### src/rtl/divseq_pkg.sv
// divseq_pkg: shared types, defaults and period helper for the divider sequencer
// Contents: state_e (IDLE, LOAD, ARM, RUN), default WIDTH / MIN_PERIOD / WD_SLACK,
//           divseq_period() giving the divided period in clk cycles.
package divseq_pkg;

    typedef enum logic [1:0] {IDLE, LOAD, ARM, RUN} state_e;

    localparam int DEF_WIDTH      = 8;
    localparam int DEF_MIN_PERIOD = 2;
    localparam int DEF_WD_SLACK   = 4;
    localparam int MAX_W          = 16;

    // Up mode counts from div to the all-ones terminal value, down mode from div to zero.
    function automatic logic [MAX_W:0] divseq_period(input logic [MAX_W-1:0] div, input logic dir, input int width);
        logic [MAX_W:0] d;
        d = {1'b0, div};
        return dir ? d + (MAX_W+1)'(1) : ((MAX_W+1)'(1) << width) - d;
    endfunction

endpackage

### src/rtl/divseq_watchdog.sv
// divseq_watchdog: counts RUN cycles since the last terminal count and flags a missing one
// Ports: clk, rst_n (async active-low), run_i (sequencer in RUN), cout_i (terminal count),
//        period_i (active divided period), fire_o (period + WD_SLACK cycles passed without cout_i).
module divseq_watchdog #(
    parameter int WIDTH    = 8,
    parameter int WD_SLACK = 4
) (
    input  logic           clk,
    input  logic           rst_n,
    input  logic           run_i,
    input  logic           cout_i,
    input  logic [WIDTH:0] period_i,
    output logic           fire_o
);

    localparam int CW = WIDTH + 2;

    logic [CW-1:0] cnt_q, cnt_d, limit;

    // cnt_q is 0 in the first cycle after a restart, so the last tolerated cycle is limit.
    assign limit  = CW'(period_i) + CW'(WD_SLACK - 1);
    assign fire_o = run_i && !cout_i && cnt_q == limit;
    assign cnt_d  = (!run_i || cout_i || fire_o) ? '0 : cnt_q + CW'(1);

    always_ff @(posedge clk or negedge rst_n) begin
        if (!rst_n) cnt_q <= '0;
        else        cnt_q <= cnt_d;
    end

endmodule

### src/rtl/divider_sequencer.sv
// divider_sequencer: loads, enables and glitch-free retunes an external up/down counter-divider
// Ports: clk, rst_n (async active-low); req_valid/req_ready/req_div/req_dir request handshake;
//        stop_req halts at the next terminal count; cd_cout terminal count from the divider;
//        cd_load_val/cd_init_n/cd_gn_n/cd_down_up drive the divider; busy (not IDLE);
//        cfg_err sticky reject flag; clr_err clears sticky flags.
// Build option: DIVSEQ_WATCHDOG_EN adds wd_err and a forced reload when cd_cout goes missing.
module divider_sequencer
    import divseq_pkg::*;
#(
    parameter int WIDTH      = DEF_WIDTH,
    parameter int MIN_PERIOD = DEF_MIN_PERIOD
`ifdef DIVSEQ_WATCHDOG_EN
    ,
    parameter int WD_SLACK   = DEF_WD_SLACK
`endif
) (
    input  logic             clk,
    input  logic             rst_n,
    input  logic             req_valid,
    output logic             req_ready,
    input  logic [WIDTH-1:0] req_div,
    input  logic             req_dir,
    input  logic             stop_req,
    input  logic             cd_cout,
    output logic [WIDTH-1:0] cd_load_val,
    output logic             cd_init_n,
    output logic             cd_gn_n,
    output logic             cd_down_up,
    output logic             busy,
    output logic             cfg_err,
`ifdef DIVSEQ_WATCHDOG_EN
    output logic             wd_err,
`endif
    input  logic             clr_err
);

    state_e           state_q;
    logic [WIDTH-1:0] load_q, pdiv_q;
    logic             dir_q, pdir_q, pend_q, stop_q, init_n_q, gn_n_q, err_q, err_d;
    logic [WIDTH:0]   req_period;
    logic             in_run, accept, good, stop_now, reload_now, wd_fire;

    assign req_period = (WIDTH+1)'(divseq_period(MAX_W'(req_div), req_dir, WIDTH));
    assign in_run     = state_q == RUN;
    assign req_ready  = state_q == IDLE || (in_run && !pend_q);
    assign busy       = state_q != IDLE;
    assign accept     = req_valid && req_ready;
    assign good       = accept && req_period >= (WIDTH+1)'(MIN_PERIOD);
    assign err_d      = (accept && !good) || (err_q && !clr_err);
    assign cfg_err    = err_q;

    // Terminal-count actions must hit the divider in the cout cycle itself, so they bypass the registers.
    assign stop_now    = in_run && cd_cout && stop_q;
    assign reload_now  = in_run && cd_cout && pend_q && !stop_q;
    assign cd_init_n   = init_n_q && !reload_now;
    assign cd_gn_n     = gn_n_q || stop_now;
    assign cd_load_val = reload_now ? pdiv_q : load_q;
    assign cd_down_up  = reload_now ? pdir_q : dir_q;

    always_ff @(posedge clk or negedge rst_n) begin
        if (!rst_n) begin
            state_q  <= IDLE;
            load_q   <= '0;
            dir_q    <= 1'b0;
            pdiv_q   <= '0;
            pdir_q   <= 1'b0;
            pend_q   <= 1'b0;
            stop_q   <= 1'b0;
            init_n_q <= 1'b1;
            gn_n_q   <= 1'b1;
            err_q    <= 1'b0;
        end else begin
            err_q <= err_d;
            case (state_q)
                IDLE: if (good) begin
                    load_q   <= req_div;
                    dir_q    <= req_dir;
                    init_n_q <= 1'b0;
                    state_q  <= LOAD;
                end
                LOAD: begin
                    init_n_q <= 1'b1;
                    state_q  <= ARM;
                end
                ARM: begin
                    gn_n_q  <= 1'b0;
                    state_q <= RUN;
                end
                RUN: begin
                    if (stop_req) stop_q <= 1'b1;
                    if (good) begin
                        pend_q <= 1'b1;
                        pdiv_q <= req_div;
                        pdir_q <= req_dir;
                    end
                    if (stop_now) begin
                        gn_n_q  <= 1'b1;
                        stop_q  <= 1'b0;
                        pend_q  <= 1'b0;
                        state_q <= IDLE;
                    end else if (reload_now) begin
                        load_q <= pdiv_q;
                        dir_q  <= pdir_q;
                        pend_q <= 1'b0;
                    end else if (wd_fire) begin
                        // Missing cout: restart the divider from the active value.
                        gn_n_q   <= 1'b1;
                        init_n_q <= 1'b0;
                        state_q  <= LOAD;
                    end
                end
            endcase
        end
    end

`ifdef DIVSEQ_WATCHDOG_EN
    logic [WIDTH:0] act_period;
    logic           wd_err_q;

    assign act_period = (WIDTH+1)'(divseq_period(MAX_W'(load_q), dir_q, WIDTH));
    assign wd_err     = wd_err_q;

    divseq_watchdog #(.WIDTH(WIDTH), .WD_SLACK(WD_SLACK)) u_wd (
        .clk      (clk),
        .rst_n    (rst_n),
        .run_i    (in_run),
        .cout_i   (cd_cout),
        .period_i (act_period),
        .fire_o   (wd_fire)
    );

    always_ff @(posedge clk or negedge rst_n) begin
        if (!rst_n) wd_err_q <= 1'b0;
        else        wd_err_q <= wd_fire || (wd_err_q && !clr_err);
    end
`else
    assign wd_fire = 1'b0;
`endif

endmodule

### config.mk
export PLATFORM = asap7
export DESIGN_NAME = divider_sequencer
export DESIGN_NICKNAME = d
export VERILOG_FILES = /design/src/rtl/divseq_pkg.sv /design/src/rtl/divseq_watchdog.sv /design/src/rtl/divider_sequencer.sv
export SDC_FILE = /design/constraint.sdc
export NUM_CORES = 1
export LEC_CHECK = 0
export ABC_AREA = 0
export BUFFER_PORTS_ARGS = -buffer_cell BUFx4_ASAP7_75t_R
export CORE_MARGIN = 0.5
export CORE_UTILIZATION = 30
export CORNER = BC
export DETAILED_ROUTE_END_ITERATION = 8
export PLACE_DENSITY_LB_ADDON = 0.2
export SYNTH_ARGS = -nofsm -noshare
export SYNTH_HDL_FRONTEND = slang
export SYNTH_SLANG_ARGS = --single-unit
export TNS_END_PERCENT = 100
### constraint.sdc
# times in ps, capacitances in fF
create_clock -name clk -period 290 [get_ports clk]
set_clock_uncertainty 10 [all_clocks]
set_input_delay 58 -clock clk [delete_from_list [all_inputs] [get_ports clk]]
set_output_delay 58 -clock clk [all_outputs]
set_load 0.5 [all_outputs]
==> results of run 1 <==
## routing by layer
metal / global-route usage, % / vias to the layer above / wire (um)
M1: - / 537 / -
M2: 15.8 / 785 / 154
M3: 12.4 / 77 / 188
M4: 1.62 / 17 / 34
M5: 2.18 / 0 / 13
M6: 0 / 0 / 0
M7: 0 / - / 0
## worst max-delay path by stage
| stage | startpoint | end | slack (ps) | depth (start not counted) |
|---|---|---|---|---|
| 2_1_floorplan | state_q[1] | cd_down_up | 73 | 5 |
| 3_3_place_gp | req_div[0] | pdiv_q[1] | 41 | 8 |
| 3_5_place_dp | req_div[1] | pdiv_q[3] | 41 | 8 |
| 4_1_cts | state_q[1] | cd_down_up | 11 | 6 |
| 5_1_grt | state_q[1] | cd_load_val[2] | 2 | 6 |
| 6_report | state_q[1] | cd_load_val[2] | 11 | 6 |
## power breakdown
group / internal (W) / switching, W
registers: 0.000214 / 0.0000400
logic: 0.000237 / 0.000177
clock network: 0.0000186 / 0.0000388
total: 0.000470 / 0.000256
## layout make-up
cell class / count / area (sq um)
multi-input combinational: 82 / 8.21
tie: 25 / 1.09
fill: 344 / 37.7
clock buffer: 4 / 0.292
inverter: 17 / 0.744
timing repair buffer: 34 / 3.38
tap: 58 / 1.69
sequential: 25 / 9.48
## stage by stage
| step | worst slack, ps | power (W) | cells |
|---|---|---|---|
| 2_1_floorplan | 72.7 | 0.000566 | 156 |
| 3_3_place_gp | 41.2 | 0.000663 | 239 |
| 3_5_place_dp | 40.8 | 0.000666 | 239 |
| 4_1_cts | 10.9 | 0.000730 | 245 |
| 5_1_grt | 1.72 | 0.000753 | 245 |
| 6_report | 11.2 | 0.000726 | 245 |
## state kept, by name, summed over array words and instances (netlist names)
name and count:
dir_q 1, pend_q 1, load_q 8, pdir_q 1, cfg_err 1, gn_n_q 1
stop_q 1, state_q 2, pdiv_q 8, init_n_q 1
## logic make-up (layout without fill, tap and decap cells)
kind of cell	count (synthesis)	in the layout	synth area share [%]
DFF	25	25	48.9
and+or+nand+nor	37	37	18.1
AOI/OAI and AO/OA	45	45	24.3
buffers and inverters	24	55	8.50
other	1	25	0.226
## cells in the final DEF (no fill, tap or decap), drive strengths merged
cell type	n
BUF	38
AOI21	2
OA211	1
OR4	1
INV	17
AO21	20
DFFASRHQN	25
AND2	1
NOR2	11
TIEHI	25
AND3	3
OA21	11
NAND2	13
OR3	2
OAI22	2
AO32	9
OR2	1
AND4	4
NOR3	1
==> impl_results.md, run 1 <==
* Slew Limit Fails at 0
* Most numerous cell in the Yosys netlist: DFFASRHQNx1
* Crit-path leading delay family: flip-flops
* Clock root cell: BUFx2
* Top cells by area, synth: DFFASRHQNx1 49%, OA21x2 5.8%, AO32x1 5.4%
* Total gr overflow at 0
* Routed wire per std cell at roughly 1.6 um
* CTS H-tree depth at 1
* Detailed router's first-iteration violation count at 22
* Power per cell area at a little under 30000 nW/um^2
* Setup Buffers After CTS at 2
* Slew HR at a little over four fifths
* I/O pins at 29
* Post-DP HPWL at between 200 and 300 um
* Vias in the first global route at 1435
* RSZ-0062 raised after global routing: no
* Core area at around 63 sq um
* # rows at 29
* Max-Cap Viols at 0
* Worst path bufs/invs at 2
* Clock Latency Late Sink at 36 ps
* Antenna-violating nets left at 0
* Leak pwr at around 12 nW
* Hold_buf cts at 0
* Worst path max stage delay at approximately 54 ps
* Fmax at approximately 3.6 GHz
* Reg2reg end: pdiv_q[0]
* Cell area after layout at roughly 25 sq um
* Worst r2r src: state_q[1]
* Final setup vio count at 0
* Final worst-path cycle share at a little over nine tenths
* Worst-case reg-to-reg path depth at 6
* WS Path Type: flip-flop to output pin
* Startpoint Class: flip-flop
* Fin Hold WS at between 10 and 15 ps
* Detailed Route WL at slightly below 400 um
* Synth Instances at around 130
* Minimum period implied by the final worst setup slack at ~280 ps
* CTS tree: done
* Die height at ~9 um
* Largest net degree at the start of global routing at 26
* Share of cells above drive strength 1 at about 34%
* Placed Instance Area at about 24 sq um
* Post-route DRC at 0
* Top cell type by total area after synthesis: DFFASRHQNx1
* Layout Utilization at just under 40%
* Via count at 1416
* Via density at 5.78
* First-pass GRT wire length at 652 um
* CTS max path bufs at 2
* Avg Inst Size Synth at ~0.15 sq um
* Slew @ Worst Pin at approximately 52 ps
* Final hold violation count at 0
* Worst vdd ir at around 0.0043 V
* Die Wd at roughly 9.0 um
* Area growth syn-to-layout at 28.4%
* Routability cong. at between 0.5 and 0.6
* Synth cell count leaders: 25 x DFFASRHQNx1, 17 x INVx1, 12 x NAND2x1
* Sequential share of the synthesized area at between 40% and 50%
* Synthesized flop and latch total at 25
* Worst-path maximum fanout at 19
* Clk slew on worst S/H paths at ~31 ps
* Setup_tns at 0 ps
* Fraction of registers with async set/reset at 100%
* Critical path's slowest cell: DFFASRHQNx1
* YS warnings at 1
* Clk sinks at 25
* DIE AREA at between 80 and 90 sq um
* Initial core utilization at 31.0%
* Min-Delay Path Class: input pin to async pin
* Synth unique cells at 26
* First-pass detailed-route iteration total at 4
* Critical Path End Type: output pin
* Crit path cell chain: NOR2x2 -> AND4x1 -> BUFx3 -> NAND2x1 -> OA21x2 -> BUFx4
* Critical path data required time at roughly 220 ps
* TritonCTS Buffers at 3
* Antenna diodes at 0
* Number of nets in the layout at 203
* Share of the synthesized area in the top cell type at around half
* GRT Util Overall at roughly 6.5%
* R2R setup slack at about 54 ps
* Main synth FF type: DFFASRHQNx1
* Status: finished, final reports clean
* WP data arrival at ~210 ps
* Mapped Area at 19.4 sq um
* Input/output buffers at 28
* Post-CTS Resized at 0
(Power assumes the default switching activity.)
==> inputs of run 2 (changes only) <==
--- a/config.mk
+++ b/config.mk
@@ -9,2 +9,3 @@
 export BUFFER_PORTS_ARGS = -buffer_cell BUFx4_ASAP7_75t_R
+export CAP_MARGIN = 30
 export CORE_MARGIN = 0.5
==> constraint.sdc (replaced) <==
# times in ps, capacitances in fF
create_clock -name clk -period 290 [get_ports clk]
set_clock_uncertainty 10 [all_clocks]
set_input_delay 0 -clock clk [delete_from_list [all_inputs] [get_ports clk]]
set_output_delay 0 -clock clk [all_outputs]
set_load 0.5 [all_outputs]
==> impl_results.md, run 2 (synthesis gave the netlist of run 1 again) <==
* Final worst-path cycle share at 86.0% (was 96.1%)
* Clk sinks at 25 (unchanged)
* Die Wd at 9.04 um (unchanged)
* Slew Limit Fails at 0 (unchanged)
* Routability cong. at 0.492 (was 0.506)
* Fillers at 346 (was 344)
* Total gr overflow at 0 (unchanged)
* Post-DP HPWL at 290 um (was 287 um)
* Fin Hold WS at -1.56 ps (was 14.6 ps)
* Startpoint Class: flip-flop (unchanged)
* Routed wire per std cell at 1.51 um (was 1.60 um)
* M3 wire len at 220 um (was 188 um)
* DRT M2 WL at 159 um (was 154 um)
* # rows at 29 (unchanged)
* RSZ-0062 raised after global routing: no (unchanged)
* DIE AREA at 81.6 sq um (unchanged)
* CTS max path bufs at 2 (unchanged)
* Most frequent cells in the layout: 45 x BUFx2, 28 x BUFx4, 25 x DFFASRHQNx1, 25 x TIEHIx1, 17 x INVx1 (was 28 x BUFx4, 25 x DFFASRHQNx1, 25 x TIEHIx1)
* WS Path Type: flip-flop to flip-flop (was flip-flop to output pin)
* Hold_buf cts at 41 (was 0)
* First-pass detailed-route iteration total at 2 (was 4)
* Antenna-violating nets left at 0 (unchanged)
* Reg area at 9.48 sq um (unchanged)
* Commonest non-fill, non-tap cell in the layout: BUFx2 (was BUFx4)
* CTS H-tree depth at 1 (unchanged)
* Detailed Route WL at 426 um (was 391 um)
* Final setup vio count at 0 (unchanged)
* Largest net degree at the start of global routing at 26 (unchanged)
* Multi-input logic area at 8.21 sq um (unchanged)
* Worst vdd ir at 0.00431 V (was 0.00433 V)
* Post-route DRC at 0 (unchanged)
* Worst Setup SP: state_q[1] (unchanged)
* Die height at 9.04 um (unchanged)
* Fmax at 4.01 GHz (was 3.59 GHz)
* Initial core utilization at 31.0% (unchanged)
* Top Registers: load_q (8), pdiv_q (8), state_q (2) (unchanged)
* Min-Delay Path Class: input pin to async pin (unchanged)
* TritonCTS Buffers at 3 (unchanged)
* Vias in the first global route at 1529 (was 1435)
* Final hold violation count at 4 (was 0)
* Antenna diodes at 0 (unchanged)
* Clock root cell: BUFx2 (unchanged)
* Via count at 1612 (was 1416)
* Number of nets in the layout at 241 (was 203)
* Overall power consumption at 0.000765 W (was 0.000726 W)
* Max layer used: M5 (unchanged)
* Minimum period implied by the final worst setup slack at 249 ps (was 279 ps)
* WL M4 at 36 um (was 34 um)
* Critical Path End Type: flip-flop (was output pin)
* Layout Utilization at 44.1% (was 39.8%)
* Setup Buffers After CTS at 0 (was 2)
* Slew HR at 72.6% (was 83.6%)
* Setup_tns at 0 ps (unchanged)
* Detailed router's first-iteration violation count at 15 (was 22)
* Core area at 62.6 sq um (unchanged)
* Leak pwr at 13.4 nW (was 11.8 nW)
* Post-CTS Resized at 0 (unchanged)
* Area growth syn-to-layout at 42.5% (was 28.4%)
* Share of cells above drive strength 1 at 45.3% (was 34.2%)
* Critical path's slowest cell: DFFASRHQNx1 (unchanged)
* Via density at 5.70 (was 5.78)
* Clk slew on worst S/H paths at 32 ps (was 31 ps)
* Power per cell area at 27700 nW/um^2 (was 29200 nW/um^2)
* GRT Util Overall at 6.95% (was 6.53%)
* Final non-filler cell total at 283 (was 245)
* Worst path max stage delay at 64 ps (was 54 ps)
* Worst r2r src: state_q[1] (unchanged)
* CTS tree: done (unchanged)
* Crit path cell chain: NOR2x2 -> AO21x2 -> AND4x1 -> BUFx3 -> AO21x1 -> BUFx2 (was NOR2x2 -> AND4x1 -> BUFx3 -> NAND2x1 -> OA21x2 -> BUFx4)
* Slew @ Worst Pin at 87.6 ps (was 52.3 ps)
* Input/output buffers at 28 (unchanged)
* DP Cell Count at 238 (was 239)
* Max-Cap Viols at 0 (unchanged)
* Worst-path maximum fanout at 15 (was 19)
* Status: complete, but fails checks (was finished, final reports clean)
* Critical path data required time at 305 ps (was 222 ps)
* I/O pins at 29 (unchanged)
* WP data arrival at 265 ps (was 211 ps)
* Clock Latency Late Sink at 37 ps (was 36 ps)
* Violated checks: hold timing
* First-pass GRT wire length at 687 um (was 652 um)
## run 2: cell count changes in the layout (fill, tap and decap cells not counted), sizes merged
cell / previous run / this run
BUF: 38 / 76
## run 2: worst paths after layout
path                        endpoint  slack, ps  depth (start not counted)
max                           pdir_q         41                          6
min reg2reg                 init_n_q         32                          1
min                        load_q[1]         -2                          4
max reg2reg                   pdir_q         41                          6
min in group clk              stop_q        0.6                          5
max in group asynchronous     gn_n_q        229                          4
## run 2: metrics by stage
step | instance area (sq um) | setup slack, ps
after floorplan | 20.4 | 86.9
after CTS | 27.6 | 42.7
final | 27.6 | 40.7
after global routing | 27.6 | 34.0
after global placement | 24.3 | 61.7
after detailed placement | 24.3 | 58.8
## run 2: cell type report
type                    count  share of cell area (%)
clock buffers               4                    1.06
tie cells                  25                    3.96
multi-input cells          82                    29.7
repair buffers             72                    22.1
flip-flops and latches     25                    34.3
inverters                  17                    2.69
well taps                  58                    6.12
## run 2: metal layers
| metal | GRT usage [%] | vias to the layer above |
|---|---|---|
| M1 | - | 613 |
| M2 | 16.0 | 881 |
| M3 | 14.5 | 100 |
| M4 | 1.36 | 18 |
| M5 | 1.80 | 0 |
| M6 | 0 | 0 |
| M7 | 0 | - |
## run 2: report_power, final
group          internal [W]  leakage, nW  switching, W
registers          0.000214         2.87     0.0000467
clock network     0.0000186        0.174     0.0000402
logic              0.000264         10.4      0.000181
total              0.000497         13.4      0.000268
## run 2: critical path: cells and delay by family (launching register included)
kind | cells | cell delay (ps)
and+or+nand+nor | 2 | 73
AOI/OAI and AO/OA | 2 | 43
DFF | 1 | 64
buffers and inverters | 2 | 43
